<file path="src/rtl/score_pkg.sv">
// Shared constants and FSM encoding for the high-score submission path.
package score_pkg;

   localparam int SCORE_WIDTH = 7;
   localparam int PID_W       = 3;
   localparam int MAX_PLAYERS = 7;
   localparam int RAM_LATENCY = 3;

   typedef enum logic [1:0] {
      ST_IDLE  = 2'd0,
      ST_ISSUE = 2'd1,
      ST_WAIT  = 2'd2,
      ST_ACK   = 2'd3
   } arb_state_e;

endpackage

</file>
<file path="src/rtl/score_submit_arbiter_rr_arbiter.sv">
// Combinational round-robin pick: first set request at or after ptr, ascending, wrapping.
module rr_arbiter
   import score_pkg::*;
#(
   parameter int N = 5
) (
   input  logic [N-1:0]     req,
   input  logic [PID_W-1:0] ptr,
   output logic [N-1:0]     grant,
   output logic [PID_W-1:0] id,
   output logic             valid
);

   localparam int IDX_W = (N > 1) ? $clog2(N) : 1;

   always_comb begin
      int               sum;
      logic [IDX_W-1:0] idx;
      grant = '0;
      id    = '0;
      valid = 1'b0;
      sum   = 0;
      idx   = '0;
      for (int k = 0; k < N; k++) begin
         sum = int'(ptr) + k;
         if (sum >= N) sum = sum - N;
         idx = IDX_W'(sum);
         if (!valid && req[idx]) begin
            valid      = 1'b1;
            grant[idx] = 1'b1;
            id         = PID_W'(sum);
         end
      end
   end

endmodule

</file>
<file path="src/rtl/score_submit_arbiter.sv">
// Shares the single score-RAM port among N_PLAYERS stations: round-robin grant,
// hold ID/score through the RAM update, then a one-cycle ack to the winner.
module score_submit_arbiter
   import score_pkg::*;
#(
   parameter int N_PLAYERS = 5,
   parameter int SCORE_W   = SCORE_WIDTH,
   parameter int RAM_LAT   = RAM_LATENCY
) (
   input  logic                         Clk,
   input  logic                         Reset,
   input  logic [N_PLAYERS-1:0]         req,
   input  logic [N_PLAYERS*SCORE_W-1:0] score_in,
   output logic [N_PLAYERS-1:0]         ack,
   output logic                         ram_enable,
   output logic [PID_W-1:0]             ram_player_id,
   output logic [SCORE_W-1:0]           ram_score,
   output logic                         busy,
   output logic [PID_W-1:0]             grant_id
);

   localparam int CNT_W = $clog2(RAM_LAT + 1);

   arb_state_e             state_q, state_d;
   logic [PID_W-1:0]       id_q, id_d;
   logic [SCORE_W-1:0]     score_q, score_d;
   logic [PID_W-1:0]       rr_ptr_q, rr_ptr_d;
   logic [CNT_W-1:0]       cnt_q, cnt_d;

   logic [N_PLAYERS-1:0]         win_grant;
   logic [PID_W-1:0]             win_id;
   logic                         win_valid;
   logic [SCORE_W-1:0]           win_score;
   logic [N_PLAYERS*SCORE_W-1:0] score_masked;

   rr_arbiter #(.N(N_PLAYERS)) u_rr_arbiter (
      .req   (req),
      .ptr   (rr_ptr_q),
      .grant (win_grant),
      .id    (win_id),
      .valid (win_valid)
   );

   // One-hot grant selects the winner's score slice; ack follows the serviced ID.
   for (genvar gi = 0; gi < N_PLAYERS; gi++) begin : g_player
      assign score_masked[gi*SCORE_W +: SCORE_W] =
         score_in[gi*SCORE_W +: SCORE_W] & {SCORE_W{win_grant[gi]}};
      assign ack[gi] = (state_q == ST_ACK) && (id_q == PID_W'(gi));
   end

   always_comb begin
      win_score = '0;
      for (int k = 0; k < N_PLAYERS; k++) begin
         win_score = win_score | score_masked[k*SCORE_W +: SCORE_W];
      end
   end

   always_comb begin
      state_d  = state_q;
      id_d     = id_q;
      score_d  = score_q;
      rr_ptr_d = rr_ptr_q;
      cnt_d    = cnt_q;
      case (state_q)
         ST_IDLE: begin
            if (win_valid) begin
               id_d    = win_id;
               score_d = win_score;
               state_d = ST_ISSUE;
            end
         end
         // WAIT spans RAM_LAT+1 cycles so ack lands RAM_LAT+2 cycles after enable.
         ST_ISSUE: begin
            cnt_d   = CNT_W'(RAM_LAT);
            state_d = ST_WAIT;
         end
         ST_WAIT: begin
            if (cnt_q == '0) state_d = ST_ACK;
            else             cnt_d   = cnt_q - 1'b1;
         end
         ST_ACK: begin
            rr_ptr_d = (id_q == PID_W'(N_PLAYERS - 1)) ? '0 : id_q + 1'b1;
            state_d  = ST_IDLE;
         end
         default: state_d = ST_IDLE;
      endcase
   end

   always_ff @(posedge Clk) begin
      if (!Reset) begin
         state_q  <= ST_IDLE;
         id_q     <= '0;
         score_q  <= '0;
         rr_ptr_q <= '0;
         cnt_q    <= '0;
      end else begin
         state_q  <= state_d;
         id_q     <= id_d;
         score_q  <= score_d;
         rr_ptr_q <= rr_ptr_d;
         cnt_q    <= cnt_d;
      end
   end

   assign ram_enable    = (state_q == ST_ISSUE);
   assign busy          = (state_q != ST_IDLE);
   assign ram_player_id = id_q;
   assign grant_id      = id_q;
   assign ram_score     = score_q;

endmodule

</file>
<file path="config.mk">
export PLATFORM = ihp-sg13g2
export DESIGN_NAME = score_submit_arbiter
export DESIGN_NICKNAME = d
export VERILOG_FILES = /design/src/rtl/score_pkg.sv /design/src/rtl/score_submit_arbiter_rr_arbiter.sv /design/src/rtl/score_submit_arbiter.sv
export SDC_FILE = /design/constraint.sdc
export NUM_CORES = 1
export LEC_CHECK = 0
export CAP_MARGIN = 20
export CORE_ASPECT_RATIO = 0.9
export CORE_MARGIN = 20
export CORE_UTILIZATION = 65
export DETAILED_ROUTE_END_ITERATION = 16
export DONT_BUFFER_PORTS = 1
export PLACE_DENSITY = 0.82
export REMOVE_ABC_BUFFERS = 1
export SLEW_MARGIN = 20
export SYNTH_ARGS = -nofsm -noshare
export SYNTH_HDL_FRONTEND = slang
export SYNTH_HIERARCHICAL = 1
export SYNTH_SLANG_ARGS = --single-unit
export TNS_END_PERCENT = 50
</file>
<file path="constraint.sdc">
create_clock -name Clk -period 2.5 [get_ports Clk]
set_clock_uncertainty 0.2 [all_clocks]
set_input_delay 0.25 -clock Clk [delete_from_list [all_inputs] [get_ports Clk]]
set_output_delay 0.25 -clock Clk [all_outputs]
set_load 0.01 [all_outputs]
</file>
# [Word-level counts from Yosys, hierarchy flattened]
# Index checks and enable logic that the tools add are counted.
[classes] n_addsub=11 mux=46 order_cmp=15 n_reduce_logical=26 n_eq_ne=10 bitwise=13
[op_table] operator="$and A7 B7 Y7" n=5
[op_table] operator="$mux W3" n=11
[op_table] operator="$or A7 B7 Y7" n=4
[op_table] operator="$mux W5" n=5
[op_table] operator="$lt A3 B4 Y1 const B" n=5
[op_table] operator="$or A5 B5 Y5" n=4
[op_table] operator="$ge A4 B3 Y1 const B" n=4
[op_table] operator="$bmux W1 S3" n=5
[op_table] operator="$demux W1 S3" n=5
[op_table] operator="$ge A3 B1 Y1 const B" n=5
[op_table] operator="$mux W1" n=15
[op_table] operator="$sub A3 B3 Y3 const B" n=5
[op_table] operator="$logic_and A1 B1 Y1" n=14
[op_table] operator="$add A3 B2 Y4 const B" n=2
[op_table] operator="$pmux W2 S4" n=1
[op_table] operator="$eq A3 B2 Y1 const B" n=2
[op_table] operator="$mux W2" n=3
[op_table] operator="$reduce_and A2 Y1" n=3
[op_table] operator="$add A3 B1 Y4 const B" n=1
[op_table] operator="$add A3 B3 Y4 const B" n=1
[op_table] operator="$eq A2 B2 Y1 const B" n=2
[op_table] operator="$logic_not A1 Y1" n=4
[op_table] operator="$logic_not A2 Y1" n=2
[op_table] operator="$ne A2 B2 Y1 const B" n=2
[op_table] operator="other kinds (10)" n=11
[word_totals] regBits=17 word_cells=126 out_inout_bits=20

# [Logic depth before layout (Yosys ltp)]
# Gate-level depths: netlist of the first run.
[depth] ltp_word=22 mapped_depth=12 mapped_depth_nobuf=9

# [Modules after synthesis]
# Netlist of the first run, hierarchy kept.
[by_module_without_submodules] module="score_submit_arbiter" cells_per_inst=120 area_each_um2=1943.0 n_inst=1
[by_module_without_submodules] module="rr_arbiter" cells_per_inst=149 area_each_um2=1681.8 n_inst=1

# [Worst setup path after synthesis of the first run]
# OpenSTA, ideal clock, no wires.
[synth_timing] path_kind="register to register" start="register rr_ptr_q[2]" end="register score_q[1], in the netlist ram_score[1]" path_stages_with_launch=11 period_less_slack_ns=1.945 slack_ns=0.555 setup_time_ns=0.133 arrival_time_ns=1.612 t_required_ns=2.167 cell_sequence="dfrbpq_1 > buf_8 > mux2_2 > mux4_1 > buf_4 > a21oi_1 > a21o_1 > nand4_1 > a22oi_1 > and3_1 > a221oi_1"
[synth_via] elab_chain_cells=22
[synth_rtl] item="from (decl)" line="score_submit_arbiter.sv:27" rtl="logic [PID_W-1:0] rr_ptr_q, rr_ptr_d;"
[synth_rtl] item="from (signal assigned)" line="score_submit_arbiter.sv:100" rtl="rr_ptr_q <= rr_ptr_d;"
[synth_rtl] item="branches (longest 16 deep; another with $add A3 B1 Y4)"
[synth_rtl] item="$mux W5 (*)" line="score_submit_arbiter_rr_arbiter.sv:28" rtl="if (!valid && req[idx]) begin"
[synth_rtl] item="net win_grant[1]" line="score_submit_arbiter.sv:30" rtl="logic [N_PLAYERS-1:0] win_grant;"
[synth_rtl] item="$and A7 B7 Y7 (*)" line="score_submit_arbiter.sv:47" rtl="score_in[gi*SCORE_W +: SCORE_W] & {SCORE_W{win_grant[gi]}};"
[synth_rtl] item="$or A7 B7 Y7 (*) (4 in series)" line="score_submit_arbiter.sv:54" rtl="win_score = win_score | score_masked[k*SCORE_W +: SCORE_W];"
[synth_rtl] item="to (signal assigned)" line="score_submit_arbiter.sv:99" rtl="score_q <= score_d;"
[synth_rtl] item="to (decl)" line="score_submit_arbiter.sv:26" rtl="logic [SCORE_W-1:0] score_q, score_d;"
# Mark *: on every way through the listed nets, which the timed path passes. The select of a mux whose other input is x is not followed.
# A chain may end at the register's enable or synchronous reset.

# [Final worst setup path of the first run]
# Same ends and word-level chain as after synthesis.

==> results.toml, run 1 <==
[clock_network]
clkSlewWorstSetupHoldPaths_ns = 0.04
cts_buffers = 5
insertion_delay_ns = 0.18
clock_path_buffers = 2
cts_root_buf = "buf_4"
cts_tree = "built"
cts_sinks = 17
htreeDepth = 2

[power]
ir_worst_vdd_mv = 3.48
leakage_uw = 0.115
powerDensity_nw_per_um2 = 345

[min_path]
hp-class = "input pin to flop"

[synth]
synth.largest_area_cell = "dfrbpq_1"
ys.flop_type = "dfrbpq_1"
netlist_area_um2 = 3630
yosysWarnings = 4
synth_seq_cells = 17
yosys.area_share.simple_pct = 30.0
synth.distinct_cells = 38
synth_compound_area_share_pct = 22.7
yosys.area.top_type_share_pct = 23.0
avgSynthCellArea_um2 = 13.5
synth_area_leaders = "dfrbpq_1, a221oi_1, buf_8"
synth_seq_area_share_pct = 23.0
synth-xor-area-share_pct = 2.00
synth_comb_area_leader = "simple AND/OR/NAND/NOR gates"
synthCells = 269
muxShareOfSynthArea_pct = 7.36

[sta]
relSlewSlack_pct = 86.7
worst_slew_pin_slew_ns = 0.333
finalWorstSetupSlack_ns = 0.177
period_minus_slack_ns = 2.32
drv_fanout = 0
setup_viol = 0
grt_setup_unrepaired = "false"
hold_violations = 0
clock.fmax_ghz = 0.430
fin_crit_sh_pct = 92.9
final.setup.tns_ns = 0
slew_violations = 0

[final_layout]
n_antenna_cell = 0
fin_area_um2 = 3670
fin_nets = 342
syn_to_final_growth_pct = 1.20
layout-drive-gt1-share_pct = 6.98
post-route-util_pct = 68.9
fillCellCount = 292

[detailed_routing]
wl_metal2_um = 3940
wl_metal3_um = 3590
drtAntennaViolNets = 0
routed_wl_um = 8020
via_count = 2114
drtIter0Drc = 173
firstDrtPassIters = 4
dr.max_layer_used = "Metal4"
post_drt_wl_per_cell_um = 26.6
vias_per_cell = 7.02
route.metal4.wl_um = 495
drc_errors = 0

[placement]
io_buffers = 0
place_hpwl_um = 6540
place_area_um2 = 3520
dp_worst_setup_slack_ns = 0.00816
gp_congestion = 0.589

[worst_setup_path]
crit_required_ns = 2.34
path_class = "flop to flop"
critPathCaptureType = "flop"
setup.worst_path.start_class = "flop"
cp.arrival_ns = 2.16
worstPathMaxFanout = 8

[die]
die_h_um = 111
start_util_pct = 68.1
rows = 18
die_area_um2 = 13200
die_w_um = 119
core-area_um2 = 5320
pin_count = 62
nWellTaps = 0

[global_route]
grt_usage_pct = 8.17
grt-ovfl-total = 0
grt_pass1_vias = 1937
grt_pass1_wl_um = 12300
grt_max_degree = 10
antenna_found_initial = 0

[job]
cap_violations = 0

[outcome]
outcome = "completed"
==> metrics by stage <==
stage / hold WS (ns) / power, uW / std cells
global route: 0.0534 / 1340 / 301
CTS: 0.0466 / 1250 / 298
floorplan: 0.102 / 942 / 260
detailed placement: 0.106 / 1100 / 289
global placement: 0.0982 / 1080 / 289
finish: 0.0496 / 1270 / 301
==> logic make-up (layout without fill, tap and decap cells) <==
logic type,count (synthesis),in the layout
AOI/OAI and AO/OA,75,75
xor gates and xnor gates,5,5
buffers and inverters,43,59
DFF,17,17
muxes,13,13
other,1,17
and+or+nand+nor,115,115
==> cell usage in the layout (no fill, tap or decap), drive strengths merged, types with 8 or more instances in the layout <==
cell type / n
buf: 37
inv: 21
o21ai: 20
a21oi: 18
dfrbpq: 17
tiehi: 17
nor2: 17
nand3: 16
a221oi: 16
and2: 14
nand2: 14
nor4: 12
a22oi: 12
mux2: 12
and3: 9
a21o: 9
nor3: 8
==> cell usage after synthesis (2+ instances only) <==
library cell,count
nor3_1,7
nand3_1,16
a21oi_1,18
dfrbpq_1,17
and2_1,14
or2_1,2
nand4_1,7
buf_8,9
nor2b_1,6
nor2_1,16
xnor2_1,4
a22oi_1,12
and3_1,9
buf_16,2
buf_1,9
o21ai_1,20
mux2_1,6
a21o_1,9
nand2_1,13
a221oi_1,16
nand2b_1,5
nor4_1,12
buf_4,4
inv_1,17
mux2_2,6
==> routing by layer <==
metal	up-vias	global-route usage (%)
Metal4	0	0.182
Metal2	966	20.5
Metal5	-	0
Metal3	103	13.0
Metal1	1045	-
==> report_power, final <==
group          total, uW  internal [uW]  switching (uW)
Sequential           531            480            51.7
Clock                146           77.1            69.2
Combinational        590            246             344
Total               1270            803             464
==> state kept, by name (all words and copies together) (netlist names) <==
name and flops:
cnt_q 2, grant_id 3, ram_score 7, rr_ptr_q 3, state_q 2
==> worst paths after layout <==
path | startpoint | to | slack [ns] | cells past startpoint
max | rr_ptr_q[2]$_SDFFE_PN0P_ | ram_score[1]$_SDFFE_PN0P_ | 0.18 | 11
min | Reset | grant_id[1]$_SDFFE_PN0P_ | 0.05 | 2
max reg2reg | rr_ptr_q[2]$_SDFFE_PN0P_ | ram_score[1]$_SDFFE_PN0P_ | 0.18 | 11
min reg2reg | grant_id[1]$_SDFFE_PN0P_ | grant_id[1]$_SDFFE_PN0P_ | 0.12 | 2
==> worst max-delay path, stage by stage (launching register included) <==
cell and delay [ns]:
dfrbpq_1 0.26, buf_1 0.16, xnor2_1 0.22, nor2b_1 0.26, nor3_2 0.14, nor3_2 0.23, nand4_1 0.17, nand4_1 0.09
buf_4 0.13, a22oi_1 0.08, and3_1 0.10, a221oi_1 0.14
==> cell type report <==
type                            count  area, um2  share of cell area (%)
Clock inverter                      3       16.3                   0.445
Tie cell                           17        123                    3.36
Inverter                           18       99.8                    2.72
Clock buffer                        5       72.6                    1.98
Multi-Input combinational cell    208       2260                    61.5
Sequential cell                    17        833                    22.7
Timing Repair Buffer               33        267                    7.27
==> timing repair <==
item,4_1_cts,5_1_grt
hold buffers,1,0
endpoints found under the setup margin,0,7
gates resized for setup,0,1
hold endpoints to repair,3,0
setup buffers,0,3
Power figures use the tool's default switching activity.
==> run 2, diff against run 1 <==
--- a/config.mk
+++ b/config.mk
@@ -5,6 +5,7 @@
 export SDC_FILE = /design/constraint.sdc
 export NUM_CORES = 1
 export LEC_CHECK = 0
+export ABC_AREA = 1
 export CAP_MARGIN = 20
 export CORE_ASPECT_RATIO = 0.9
 export CORE_MARGIN = 20
==> run 2 against run 1 <==
  * Sequential power down 12%
  * Setup slack improved by 0.020 ns
  * Die area fell by 1.2%
  * Flip-flop and latch count stayed put
  * Final area about the same
  * Fmax increased by 0.85%
  * Clock-buffer cell count unchanged
  * Via count decreased by 1.3%
  * Power down 27%
  * Wire length decreased by 1.8%
  * Global-route usage up 0.16 points
  * Utilization grew 4.6 points
  * Critical endpoint is now ram_score[3]$_SDFFE_PN0P_
  * Highest routed layer is now Metal5
==> results.toml, run 2 <==
[worst_setup_path]
setup.worst_path.start_class = "flop"
r2r_start = "rr_ptr_q[2]$_SDFFE_PN0P_"
cp.arrival_ns = 2.17
crit_chain = "xnor2_1 > nand2_2 > nand3_1 > nand2_1 > nand2_1 > nand2_2 > nor2b_2 > buf_1 > nor3_1 > nor2_1 > nand2_1 > nand2_1 > nand3_1 > nor3_2 > nor2_1"
worstPathMaxFanout = 8
path_buf_inv = 1
path_class = "flop to flop"
r2r-end = "ram_score[3]$_SDFFE_PN0P_"
crit_required_ns = 2.37
critPathCaptureType = "flop"
cp_slowest_cell = "xnor2_1"
r2r_cells = 15
r2r_slack_ns = 0.20
crit_path_max_incr_delay_ns = 0.30
crit_top_cell = "nand2_1"
critical_path.top_delay_family = "simple AND/OR/NAND/NOR gates"

[clock_network]
post-cts-setup-buffers = 0
cts_tree = "built"
cts_buffers = 5
clock_path_buffers = 2
cts_root_buf = "buf_4"
cts_sinks = 17
clkSlewWorstSetupHoldPaths_ns = 0.04
insertion_delay_ns = 0.19
htreeDepth = 2

[synth]
ys.flop_type = "dfrbpq_1"
synth.largest_area_cell = "dfrbpq_1"
synth.distinct_cells = 26
synth_seq_cells = 17
yosysWarnings = 4
avgSynthCellArea_um2 = 10.5
synthCells = 340
yosys.area.top_type_share_pct = 23.4
synth_common_cells = "nand2_1, nor2_1, inv_1"
synth_seq_area_share_pct = 23.4
netlist_area_um2 = 3560
yosysMostFrequentCell = "nand2_1"
synth_area_leaders = "dfrbpq_1, nand2_1, nor2_1"

[power]
ir_worst_vdd_mv = 1.72
powerDensity_nw_per_um2 = 251
leakage_uw = 0.0968

[sta]
slew_violations = 0
fin_crit_sh_pct = 92.2
hold_violations = 0
relSlewSlack_pct = 85.1
worst_slew_pin_slew_ns = 0.372
drv_fanout = 0
final.setup.tns_ns = 0
grt_setup_unrepaired = "false"
clock.fmax_ghz = 0.434
setup_viol = 0
period_minus_slack_ns = 2.30

[die]
core-area_um2 = 5000
start_util_pct = 71.2
rows = 17
die_w_um = 118
nWellTaps = 0
die_area_um2 = 13000
die_h_um = 110
pin_count = 62

[detailed_routing]
firstDrtPassIters = 4
drc_errors = 0
drtAntennaViolNets = 0
drtIter0Drc = 106
post_drt_wl_per_cell_um = 21.7
routed_wl_um = 7880
via_count = 2086
vias_per_cell = 5.75

[global_route]
grt_pass1_wl_um = 12300
grt-ovfl-total = 0
grt_pass1_vias = 2063
grt_usage_pct = 8.33
antenna_found_initial = 0
grt_max_degree = 17

[final_layout]
n_antenna_cell = 0
largest_reg_flops = 7
fin_nets = 404
layout-drive-gt1-share_pct = 9.37
final_cell_mix = "nand2_1, nor2_1, inv_1, nand3_1, o21ai_1"
syn_to_final_growth_pct = 3.27
stdcell_count = 363
layout_commonest_cell = "nand2_1"

[placement]
gp_congestion = 0.615
dp_cells = 352
io_buffers = 0
place_hpwl_um = 6540

[min_path]
min-delay-start = "score_in[29]"
hold_depth = 4
hp-class = "input pin to flop"
whs_endpoint = "ram_score[1]$_SDFFE_PN0P_"

[job]
cap_violations = 0

[outcome]
outcome = "completed"
==> run 2: changes by cell type after synthesis, moves of 10 or more <==
cell      change
a221oi_1     -16
a22oi_1      -12
and2_1       -14
inv_1        +11
nand2_1      +98
nand2_2      +10
nor2_1       +36
nor3_1       +10
nor4_1       -12
==> run 2: timing repair <==
item / 4_1_cts / 5_1_grt
hold buffers: 1 / 0
hold endpoints to repair: 17 / 0
gates resized for setup: 0 / 0
==> run 2: where the power goes <==
group / total [uW] / switching, uW / internal [uW]
sequential: 466 / 39.2 / 427
combinational: 314 / 210 / 104
clock: 143 / 66.3 / 77.0
==> run 2: layout make-up <==
class / count / area, um2
Multi-Input combinational cell: 280 / 2360
Fill cell: 264 / 1320
Sequential cell: 17 / 833
Inverter: 31 / 189
Tie cell: 17 / 123
Timing Repair Buffer: 10 / 83.5
Clock buffer: 5 / 72.6
Clock inverter: 3 / 16.3
==> run 2: metrics by stage <==
step	util (%)	setup slack (ns)	power [uW]	hold slack, ns	instance area [um2]
floorplan	-	0.564	699	0.0810	3500
global placement	71.1	0.214	771	0.0898	3550
detailed placement	71.1	0.213	777	0.0904	3550
CTS	73.2	0.201	922	0.0827	3660
global route	73.5	0.00722	980	0.0875	3670
finish	73.5	0.196	924	0.0843	3670
==> run 2: worst max-delay path by stage <==
| stage | startpoint | to | slack [ns] | depth (start not counted) |
|---|---|---|---|---|
| 2_1_floorplan | rr_ptr_q[2]$_SDFFE_PN0P_ | ram_score[0]$_SDFFE_PN0P_ | 0.56 | 12 |
| 3_3_place_gp | rr_ptr_q[2]$_SDFFE_PN0P_ | ram_score[3]$_SDFFE_PN0P_ | 0.21 | 15 |
| 3_5_place_dp | rr_ptr_q[2]$_SDFFE_PN0P_ | ram_score[3]$_SDFFE_PN0P_ | 0.21 | 15 |
| 4_1_cts | rr_ptr_q[2]$_SDFFE_PN0P_ | ram_score[3]$_SDFFE_PN0P_ | 0.20 | 14 |
| 5_1_grt | rr_ptr_q[2]$_SDFFE_PN0P_ | ram_score[4]$_SDFFE_PN0P_ | 0.007 | 15 |
| 6_report | rr_ptr_q[2]$_SDFFE_PN0P_ | ram_score[3]$_SDFFE_PN0P_ | 0.20 | 15 |
==> run 2: kinds of logic after synthesis <==
group | count (synthesis) | synth area share, %
compound gates | 31 | 7.91
xor+xnor | 1 | 0.408
buf+inv | 42 | 10.2
flops | 17 | 23.4
other cells | 1 | 0.204
simple gates | 248 | 57.9
==> run 2: per-layer routing <==
layer	vias to the layer above	wire length (um)	track usage [%]	part of all wire, %
Metal1	1124	-	-	-
Metal2	913	3640	18.1	46
Metal3	47	4020	15.4	51
Metal4	2	192	0.182	2.4
Metal5	-	28	0	0.36
==> run 2: worst register-to-register path, delay by kind of cell, from the launching register on <==
| kind | cells | stage delay, ns |
|---|---|---|
| xor gates and xnor gates | 1 | 0.30 |
| DFF | 1 | 0.29 |
| buffers and inverters | 1 | 0.19 |
| and+or+nand+nor | 13 | 1.20 |
==> run 3, diff against run 2 <==
==> constraint.sdc (replaced) <==
create_clock -name Clk -period 2.3 [get_ports Clk]
set_clock_uncertainty 0.2 [all_clocks]
set_input_delay 0.23 -clock Clk [delete_from_list [all_inputs] [get_ports Clk]]
set_output_delay 0.23 -clock Clk [all_outputs]
set_load 0.01 [all_outputs]
==> run 3 against run 2 <==
  * Critical path depth is 2 higher
  * Die area stayed put
  * Highest routed layer unchanged
  * Final cell count is 3.9% higher
==> results.toml, run 3 (same netlist as run 2, synthesis figures left out) <==
[final_layout]
n_antenna_cell = 0
final_cell_mix = "nand2_1, nor2_1, inv_1, nand3_1, o21ai_1"
layout_commonest_cell = "nand2_1"
fin_nets = 418
largest_reg_flops = 7
layout-drive-gt1-share_pct = 11.4
syn_to_final_growth_pct = 6.68

[global_route]
grt_pass1_wl_um = 12600
grt_max_degree = 17
grt_usage_pct = 8.46
grt_pass1_vias = 2123
antenna_found_initial = 0
grt-ovfl-total = 0

[worst_setup_path]
cp.arrival_ns = 2.01
crit_top_cell = "nand2_1"
critical_path.top_delay_family = "simple AND/OR/NAND/NOR gates"
cp_slowest_cell = "dfrbpq_1"
crit_path_max_incr_delay_ns = 0.22
path_class = "flop to flop"
path_buf_inv = 3
worstPathMaxFanout = 7
critPathCaptureType = "flop"
setup.worst_path.start_class = "flop"
crit_chain = "buf_2 > inv_4 > nand2_1 > nand2_1 > nand2_1 > nand2_1 > nand2_1 > nor2_2 > nand2_1 > nor2_2 > buf_1 > nand4_1 > nand2_1 > nand2_1 > nand3_1 > nor3_2 > nor2_1"
crit_required_ns = 2.16

[power]
total_power_uw = 1020
leakage_uw = 0.0883
powerDensity_nw_per_um2 = 268
ir_worst_vdd_mv = 1.64

[placement]
io_buffers = 0
dp_worst_setup_slack_ns = 0.0134
place_hpwl_um = 6560
gp_congestion = 0.629

[sta]
final.setup.tns_ns = 0
fin_crit_sh_pct = 93.4
hold_violations = 0
whs_ns = 0.0659
relSlewSlack_pct = 85.2
setup_viol = 0
slew_violations = 0
clock.fmax_ghz = 0.466
drv_fanout = 0
worst_slew_pin_slew_ns = 0.372
finalWorstSetupSlack_ns = 0.153
period_minus_slack_ns = 2.15

[die]
die_w_um = 118
core-area_um2 = 5000
nWellTaps = 0
start_util_pct = 71.2
pin_count = 62
die_area_um2 = 13000
rows = 17
die_h_um = 110

[detailed_routing]
post_drt_wl_per_cell_um = 21.4
drc_errors = 0
vias_per_cell = 5.87
via_count = 2213
routed_wl_um = 8070
drtAntennaViolNets = 0
firstDrtPassIters = 4
drtIter0Drc = 113

[min_path]
hp-class = "input pin to flop"

[clock_network]
htreeDepth = 2
cts_sinks = 17
cts_buffers = 5
insertion_delay_ns = 0.18
clkSlewWorstSetupHoldPaths_ns = 0.04
cts_root_buf = "buf_4"
cts_tree = "built"
clock_path_buffers = 2

[outcome]
outcome = "completed"

[job]
cap_violations = 0
[run 3: cell types whose count changed in the layout (fill, tap and decap cells not counted), sizes merged]
cell / previous run / this run
buf: 14 / 28
[run 3: layout make-up]
| type | count | area, um2 |
|---|---|---|
| repair buffers | 24 | 194 |
| clock inverters | 3 | 16.3 |
| multi-input cells | 280 | 2360 |
| flip-flops and latches | 17 | 835 |
| inverters | 31 | 191 |
| clock buffers | 5 | 72.6 |
| fillers | 265 | 1200 |
| tie cells | 17 | 123 |
[run 3: stage by stage]
| stage | cells | util [%] | cell area [um2] |
|---|---|---|---|
| global route | 377 | 75.9 | 3790 |
| finish | 377 | 75.9 | 3790 |
| detailed placement | 354 | 71.4 | 3570 |
| floorplan | 345 | - | 3500 |
| global placement | 354 | 71.4 | 3570 |
| CTS | 364 | 73.6 | 3680 |
[run 3: path summary, 6_finish.rpt]
path	startpoint	endpoint	slack [ns]	cells after the start
setup / recovery	rr_ptr_q[1]$_SDFFE_PN0P_	ram_score[1]$_SDFFE_PN0P_	0.15	17
hold / removal	score_in[28]	ram_score[0]$_SDFFE_PN0P_	0.07	4
setup reg to reg	rr_ptr_q[1]$_SDFFE_PN0P_	ram_score[1]$_SDFFE_PN0P_	0.15	17
hold reg to reg	cnt_q[0]$_SDFFE_PN0P_	cnt_q[1]$_SDFFE_PN0P_	0.11	2
[run 3: power by group]
part           switching, uW  total [uW]  internal (uW)
Sequential              42.7         507            464
Combinational            232         356            124
Clock                   72.1         156           83.7
[run 3: worst register-to-register path: cells and delay by family, from the launching register on]
kind                   cells  stage delay, ns
flip-flops                 1            0.22
buffers and inverters      3            0.30
AND/OR/NAND/NOR           14            1.30
[run 3: what timing repair did]
item                                    in CTS  in global routing
endpoints found under the hold margin       17                  0
setup buffers                                1                 11
pin swaps                                    0                  6
hold buffers                                 1                  0
endpoints found under the setup margin       1                 10
resized for setup                            0                  6
[run 3: metal layers]
layer	up-vias	routed length, um	global-route usage (%)
Metal1	1146	-	-
Metal3	82	4110	15.6
Metal2	983	3560	18.6
Metal4	2	352	0
Metal5	-	37	0
